### config.mk
export PLATFORM = asap7
export DESIGN_NAME = adsr_envelope
export DESIGN_NICKNAME = d
export VERILOG_FILES = /design/src/rtl/audio_pkg.sv /design/src/rtl/adsr_envelope_scale.sv /design/src/rtl/adsr_envelope.sv
export SDC_FILE = /design/constraint.sdc
export NUM_CORES = 1
export LEC_CHECK = 0
export BUFFER_PORTS_ARGS = -buffer_cell BUFx2_ASAP7_75t_R
export CAP_MARGIN = 20
export CORE_ASPECT_RATIO = 0.9
export CORE_UTILIZATION = 35
export CORNER = BC
export DETAILED_ROUTE_END_ITERATION = 7
export PLACE_DENSITY = 0.57
export SLEW_MARGIN = 20
export SYNTH_ARGS = -nofsm -noshare
export SYNTH_HDL_FRONTEND = slang
export SYNTH_HIERARCHICAL = 1
export SYNTH_MINIMUM_KEEP_SIZE = 0
export SYNTH_SLANG_ARGS = --single-unit
### constraint.sdc
# times in ps, capacitances in fF
create_clock -name clk -period 860 [get_ports clk]
set_clock_uncertainty 15 [all_clocks]
set_input_delay 215 -clock clk [delete_from_list [all_inputs] [get_ports clk]]
set_output_delay 215 -clock clk [all_outputs]
set_load 5 [all_outputs]
### src/rtl/audio_pkg.sv
// Shared audio-path constants and the envelope state encoding.
package audio_pkg;

  localparam logic [11:0] AUDIO_MID = 12'd2048;
  localparam logic [7:0]  ENV_MAX   = 8'd255;

  typedef enum logic [2:0] {
    ST_IDLE    = 3'd0,
    ST_ATTACK  = 3'd1,
    ST_DECAY   = 3'd2,
    ST_SUSTAIN = 3'd3,
    ST_RELEASE = 3'd4
  } env_state_e;

endpackage

### src/rtl/adsr_envelope_scale.sv
// Sample scaler: recentres the offset-binary sample, multiplies by the envelope
// level and re-biases. Kept in its own module so the multiplier maps to a DSP.
module env_scale
  import audio_pkg::*;
(
  input  logic        clk,
  input  logic        rst_n,
  input  logic        sample_tick,
  input  logic [11:0] sample_in,
  input  logic [7:0]  level,
  output logic [11:0] sample_out
);

  logic signed [12:0] w_c;
  logic signed [21:0] w_p;
  logic signed [21:0] w_sh;
  logic        [11:0] r_out;

  assign w_c  = $signed({1'b0, sample_in}) - $signed({1'b0, AUDIO_MID});
  assign w_p  = 22'(w_c) * 22'($signed({1'b0, level}));
  // Level <= 255 keeps |p>>>8| below 2048, so the re-bias never wraps.
  assign w_sh = w_p >>> 8;

  always_ff @(posedge clk or negedge rst_n) begin
    if (!rst_n)           r_out <= AUDIO_MID;
    else if (sample_tick) r_out <= w_sh[11:0] + AUDIO_MID;
  end

  assign sample_out = r_out;

endmodule

### src/rtl/adsr_envelope.sv
// ADSR amplitude envelope between the tone generator and the PWM DAC.
// All state advances only on sample_tick; gate edges take priority over stepping.
module adsr_envelope
  import audio_pkg::*;
#(
  parameter int ATTACK_STEP   = 8,
  parameter int DECAY_STEP    = 1,
  parameter int SUSTAIN_LEVEL = 192,
  parameter int RELEASE_STEP  = 2
) (
  input  logic        clk,
  input  logic        rst_n,
  input  logic        sample_tick,
  input  logic        note_gate,
  input  logic [11:0] sample_in,
  output logic [11:0] sample_out,
  output logic [7:0]  env_level,
  output logic        busy
);

  localparam logic [8:0] ATK_THR = 9'(255 - ATTACK_STEP);
  localparam logic [8:0] DEC_THR = 9'(SUSTAIN_LEVEL + DECAY_STEP);
  localparam logic [8:0] REL_THR = 9'(RELEASE_STEP);
  localparam logic [7:0] ATK_INC = 8'(ATTACK_STEP);
  localparam logic [7:0] DEC_DEC = 8'(DECAY_STEP);
  localparam logic [7:0] REL_DEC = 8'(RELEASE_STEP);
  localparam logic [7:0] SUS_LVL = 8'(SUSTAIN_LEVEL);

  env_state_e r_state, w_state_nx;
  logic [7:0] r_level, w_level_nx;
  logic       r_gate_q;
  logic       w_rise, w_fall;

  assign w_rise = note_gate & ~r_gate_q;
  assign w_fall = ~note_gate & r_gate_q;

  always_ff @(posedge clk or negedge rst_n) begin
    if (!rst_n) begin
      r_state  <= ST_IDLE;
      r_level  <= '0;
      r_gate_q <= 1'b0;
    end else if (sample_tick) begin
      r_state  <= w_state_nx;
      r_level  <= w_level_nx;
      r_gate_q <= note_gate;
    end
  end

  always_comb begin
    w_state_nx = r_state;
    w_level_nx = r_level;
    if (w_rise) begin
      // Re-trigger continues from the current level rather than restarting at 0.
      if (r_state != ST_ATTACK) w_state_nx = ST_ATTACK;
    end else if (w_fall) begin
      if (r_state inside {ST_ATTACK, ST_DECAY, ST_SUSTAIN}) w_state_nx = ST_RELEASE;
    end else begin
      case (r_state)
        ST_IDLE: w_level_nx = '0;
        ST_ATTACK: begin
          if ({1'b0, r_level} >= ATK_THR) begin
            w_level_nx = ENV_MAX;
            w_state_nx = ST_DECAY;
          end else begin
            w_level_nx = r_level + ATK_INC;
          end
        end
        ST_DECAY: begin
          if ({1'b0, r_level} <= DEC_THR) begin
            w_level_nx = SUS_LVL;
            w_state_nx = ST_SUSTAIN;
          end else begin
            w_level_nx = r_level - DEC_DEC;
          end
        end
        ST_SUSTAIN: w_level_nx = r_level;
        ST_RELEASE: begin
          if ({1'b0, r_level} <= REL_THR) begin
            w_level_nx = '0;
            w_state_nx = ST_IDLE;
          end else begin
            w_level_nx = r_level - REL_DEC;
          end
        end
        default: begin
          w_level_nx = '0;
          w_state_nx = ST_IDLE;
        end
      endcase
    end
  end

  // Scaling uses the pre-update level, giving one tick of sample latency.
  env_scale u_scale (
    .clk        (clk),
    .rst_n      (rst_n),
    .sample_tick(sample_tick),
    .sample_in  (sample_in),
    .level      (r_level),
    .sample_out (sample_out)
  );

  assign env_level = r_level;
  assign busy      = (r_state != ST_IDLE);

endmodule

=== Word-level counts from Yosys, hierarchy flattened ===
Index checks and enable logic that the tools add are counted.
Widths: inputs -> output; s select.

* Bits of input ports: 16
* Logic and storage cells: 49
* Output and inout bits: 21
* Flip-flop bits (word level): 24

* Reduce and logical (&&, ||, !) cells: 6
* Magnitude comparators: 3
* $add $sub $neg: 5
* Multipliers: 1
* Bitwise gates (word level): 7
* Eq/ne operators: 11
* Multiplexer cells: 12

{| class="wikitable"
|+ Operators with widths
! kind !! number
|-
| $pmux 8 s4 || 1
|-
| $mux 8 || 3
|-
| $mux 3 || 7
|-
| $mul 13x9->20 || 1
|-
| $sub 12x12->13 const B || 1
|-
| $add 12x12->12 const B || 1
|-
| $pmux 3 s4 || 1
|-
| $add 8x4->8 const B || 1
|-
| $ge 8x8->1 const B || 1
|-
| $le 8x2->1 const B || 1
|-
| $le 8x8->1 const B || 1
|-
| $ne 4x3->1 const B || 2
|-
| $sub 8x1->8 const B || 1
|-
| $sub 8x2->8 const B || 1
|-
| $reduce_and 7->1 || 1
|-
| $eq 3x2->1 const B || 2
|-
| $ne 3x1->1 const B || 2
|-
| $reduce_bool 3->1 || 2
|-
| $not 1->1 || 5
|-
| $ne 4x4->1 const B || 1
|-
| $reduce_and 4->1 || 1
|-
| $eq 3x1->1 const B || 1
|-
| $eq 3x3->1 const B || 1
|-
| $logic_not 3->1 || 1
|-
| 4 further kinds || 5
|}

=== Depth between registers and ports, before layout ===
* Word-level depth: 5
* Gate-level depth with buffers: 19

=== Hierarchy ===
Netlist, hierarchy kept.

{| class="wikitable"
|+ Modules (own cells, without submodules)
! module !! times used !! area an instance (um^2) !! cells each
|-
| env_scale || 1 || 59.618 || 531
|-
| adsr_envelope || 1 || 17.015 || 141
|}

=== Least setup slack after synthesis ===
No wires, ideal clock.

* Path kind: input to register
* Start point: in sample_in[6]
* End point: reg u_scale.r_out[11], in the netlist u_scale/sample_out[11]
* Stages on the path: 17
* Data arrival time: 610.3 ps
* Setup time: 14.8 ps
* Path slack: 219.9 ps
* Path buffers: 1
* Cells stage by stage: BUFx2 -> AND2x2 -> FAx1 -> INVx1 -> FAx1 -> INVx1 -> FAx1 -> INVx1 -> FAx1 -> XOR2x2 -> NAND2x1 -> OR4x1 -> OA211x2 -> OA21x2 -> NAND2x1 -> AO211x2 -> OA211x2

* Cells in the longest elaborated chain, start to end: 3

{| class="wikitable"
|+ Ends and longest elaborated chain
! what !! RTL line !! text
|-
| from (decl) || adsr_envelope.sv:15 || <nowiki>input logic [11:0] sample_in,</nowiki>
|-
| $sub 12x12->13 || adsr_envelope_scale.sv:19 || <nowiki>assign w_c = $signed({1'b0, sample_in}) - $signed({1'b0, AUDIO_MID});</nowiki>
|-
| $mul 13x9->20 || adsr_envelope_scale.sv:20 || <nowiki>assign w_p = 22'(w_c) * 22'($signed({1'b0, level}));</nowiki>
|-
| $add 12x12->12 || adsr_envelope_scale.sv:26 || <nowiki>else if (sample_tick) r_out <= w_sh[11:0] + AUDIO_MID;</nowiki>
|-
| to (signal assigned) || adsr_envelope_scale.sv:26 ||
|-
| to (decl) || adsr_envelope_scale.sv:17 || <nowiki>logic [11:0] r_out;</nowiki>
|}

Every way passes these cells.
A chain may end at the register's enable or synchronous reset.

=== Final worst setup path ===
* Start point: in sample_in[11]
* End point: reg u_scale.r_out[11], in the netlist u_scale/sample_out[11]

The elaborated chain is that of the path after synthesis.

==> flow_summary.toml <==
[outcome]
outcome = "finished clean"

[sta]
post-route-min-period_ps = 633
setup-violations-final = 0
tightest_slew_ps = 166
hold_viol = 0
max_freq_ghz = 1.58
rsz0062_at_grt = "no"
finalMaxSlewViolations = 0
setup_tns_ps = 0
period_share_pct = 73.6
slew_headroom_pct = 48.0

[yosys]
yosysMostFrequentCell = "INVx1"
netlist_area_um2 = 76.6
synth_cells = 672
synthTopCellsByArea = "FAx1 (17%), DFFASRHQNx1 (12%), AND2x2 (11%), XNOR2x2 (9.6%), INVx1 (7.9%)"
synth_ff_type = "DFFASRHQNx1"
avgSynthCellArea_um2 = 0.114
synth_seq_cells = 24
seq_area_frac_synth_pct = 11.9
synth.distinct_cells = 45
yosys_warnings = 33
yosysTopAreaCellShare_pct = 17.3
postSynth.asyncResetShare_pct = 100
synth_top_area_cell = "FAx1"
synth_common_cells = "INVx1 (139), AND2x2 (95), FAx1 (65), XNOR2x2 (46), NAND2x1 (41)"

[routing]
routed_wl_um = 1520
postRouteAntennaNets = 0
wl_per_cell_um = 1.90
drt_first_pass_iters = 3
drt_iter0_markers = 135
vias = 5380
route.detailed.drc = 0
vias_per_cell = 6.72

[setup_path]
cp.required_ps = 876
reg2reg_depth = 17
arrival_ps = 649
r2r_end = "u_scale/sample_out[11]"
rrSetupSlack_ps = 275
endpoint_kind = "flip-flop"
path_class = "input port to flip-flop"
cp_max_fo = 11
start_kind = "input port"
r2r_start = "env_level[4]"

[clock_tree]
clk_pin_slew_ps = 21
cts_resized = 0
clkSinkCount = 24
clk_root_buffer_cell = "BUFx4"
htreeDepth = 1
cts_tree = "built"
cts-hold-fix-buffers = 0
clockBufferDepth = 2
clock_latency_ps = 43
cts_setup_buffers = 0
cts-buffers-inserted = 3

[finish]
fillCellCount = 1126
nNetsFinal = 781
n_antenna_cell = 0
drive_above_1_share_pct = 40.3
syn_to_final_growth_pct = 5.23

[hold_path]
hold_depth = 1
holdPathEnd = "u_scale/sample_out[6]"
min-delay-start = "u_scale/sample_out[6]"
hp-class = "flip-flop to flip-flop"

[placed_design]
portBuffers = 36
dpl.hpwl_um = 1230
place.gp.congestion = 0.556

[global_route]
gr-usage-m2_pct = 19.5
grt_max_degree = 27
grt_use_m3_pct = 11.1
grt_util_all_layers_pct = 6.66
grt_pass1_vias = 4846
grt_pass1_wl_um = 2460
use_m4_pct = 1.45
grt_busiest_layer = "M2"
grt_overflow = 0

[floorplanning]
io_pins = 37
die_area_um2 = 282
initial_core_util_pct = 35.8
fp.dieW_um = 17.6
fp.dieH_um = 16.0
core_area_um2 = 214
rows = 51

[flow_run]
drv_cap = 0
[per-layer routing]
metal | routed length (µm) | part of all wire [%]
M7 | 0 | 0
M6 | 0 | 0
M5 | 18 | 1.2
M2 | 707 | 46
M3 | 642 | 42
M4 | 153 | 10
[cell families (layout without fill, tap and decap cells)]
| kind of cell | after synthesis | after routing | synth area share, % |
|---|---|---|---|
| buf+inv | 174 | 179 | 11.8 |
| compound gates | 108 | 108 | 17.1 |
| fa+ha+maj | 81 | 81 | 20.1 |
| simple gates | 226 | 226 | 27.1 |
| flops | 24 | 24 | 11.9 |
| other cells | 2 | 24 | 0.114 |
| xor+xnor | 57 | 57 | 12.0 |
[worst max-delay path by stage]
| stage | startpoint | to | slack, ps | cells after the start |
|---|---|---|---|---|
| after floorplan | sample_in[6] | u_scale/sample_out[11] | 220 | 17 |
| after global placement | sample_in[11] | u_scale/sample_out[11] | 185 | 18 |
| after detailed placement | sample_in[11] | u_scale/sample_out[11] | 181 | 18 |
| after CTS | sample_in[11] | u_scale/sample_out[11] | 227 | 18 |
| after global routing | sample_in[11] | u_scale/sample_out[11] | 211 | 18 |
| final | sample_in[11] | u_scale/sample_out[11] | 227 | 18 |
[area by class of cell]
class,instances,area (µm²),area share (%)
Clock inverter,1,0.0729,0.0904
Inverter,139,6.08,7.54
Tap cell,102,2.97,3.69
Multi-Input combinational cell,472,58.4,72.5
Clock buffer,3,0.306,0.380
Tie cell,24,1.05,1.30
Timing Repair Buffer,36,2.62,3.25
Sequential cell,24,9.10,11.3
[flip-flops by register name (all words and copies together) (netlist names)]
name / count
r_state: 3
u_scale/sample_out: 12
env_level: 8
r_gate_q: 1
[placed cells by master (no fill, tap or decap), types with 3 or more instances in the layout]
| cell | netlist | routed |
|---|---|---|
| XNOR2x2 | 46 | 46 |
| BUFx4 | 0 | 3 |
| OA211x2 | 18 | 18 |
| NOR2x1 | 13 | 13 |
| AOI211x1 | 3 | 3 |
| AOI21x1 | 7 | 7 |
| DFFASRHQNx1 | 24 | 24 |
| BUFx2 | 25 | 36 |
| AOI221x1 | 4 | 4 |
| FAx1 | 65 | 65 |
| OR2x2 | 16 | 16 |
| AND5x1 | 5 | 5 |
| AO211x2 | 5 | 5 |
| OR4x1 | 4 | 4 |
| NAND2x1 | 41 | 41 |
| AND2x2 | 95 | 95 |
| MAJx2 | 16 | 16 |
| AO32x1 | 3 | 3 |
| AO21x1 | 27 | 27 |
| OR3x1 | 14 | 14 |
| AND3x1 | 16 | 16 |
| XOR2x2 | 9 | 9 |
| TIEHIx1 | 2 | 24 |
| OA21x2 | 26 | 26 |
| INVx1 | 139 | 139 |
| OAI21x1 | 6 | 6 |
| AND4x1 | 13 | 13 |
[per-stage QoR]
step	utilization [%]	setup slack, ps	hold WS (ps)	instances	cell area (µm²)
after detailed placement	37.5	181	33.7	797	80.3
after global placement	37.5	185	33.6	797	80.3
after CTS	37.7	227	34.4	801	80.6
final	37.7	227	33.3	801	80.6
after floorplan	-	220	28.5	694	77.6
after global routing	37.7	211	35.7	801	80.6
[critical path, stage by stage]
cell     delay, ps
BUFx2           16
INVx1           34
AND2x2          30
FAx1            31
INVx1           13
FAx1            29
INVx1           14
FAx1            30
INVx1           13
FAx1            60
OR2x2           26
MAJx2           23
MAJx2           21
MAJx2           23
AND2x2          16
NAND3x1         13
AO211x2         18
OA211x2         19
Power is left out: the tool's default activity adds up to more than one toggle a clock period on the data nets, which glitch-free logic cannot reach.
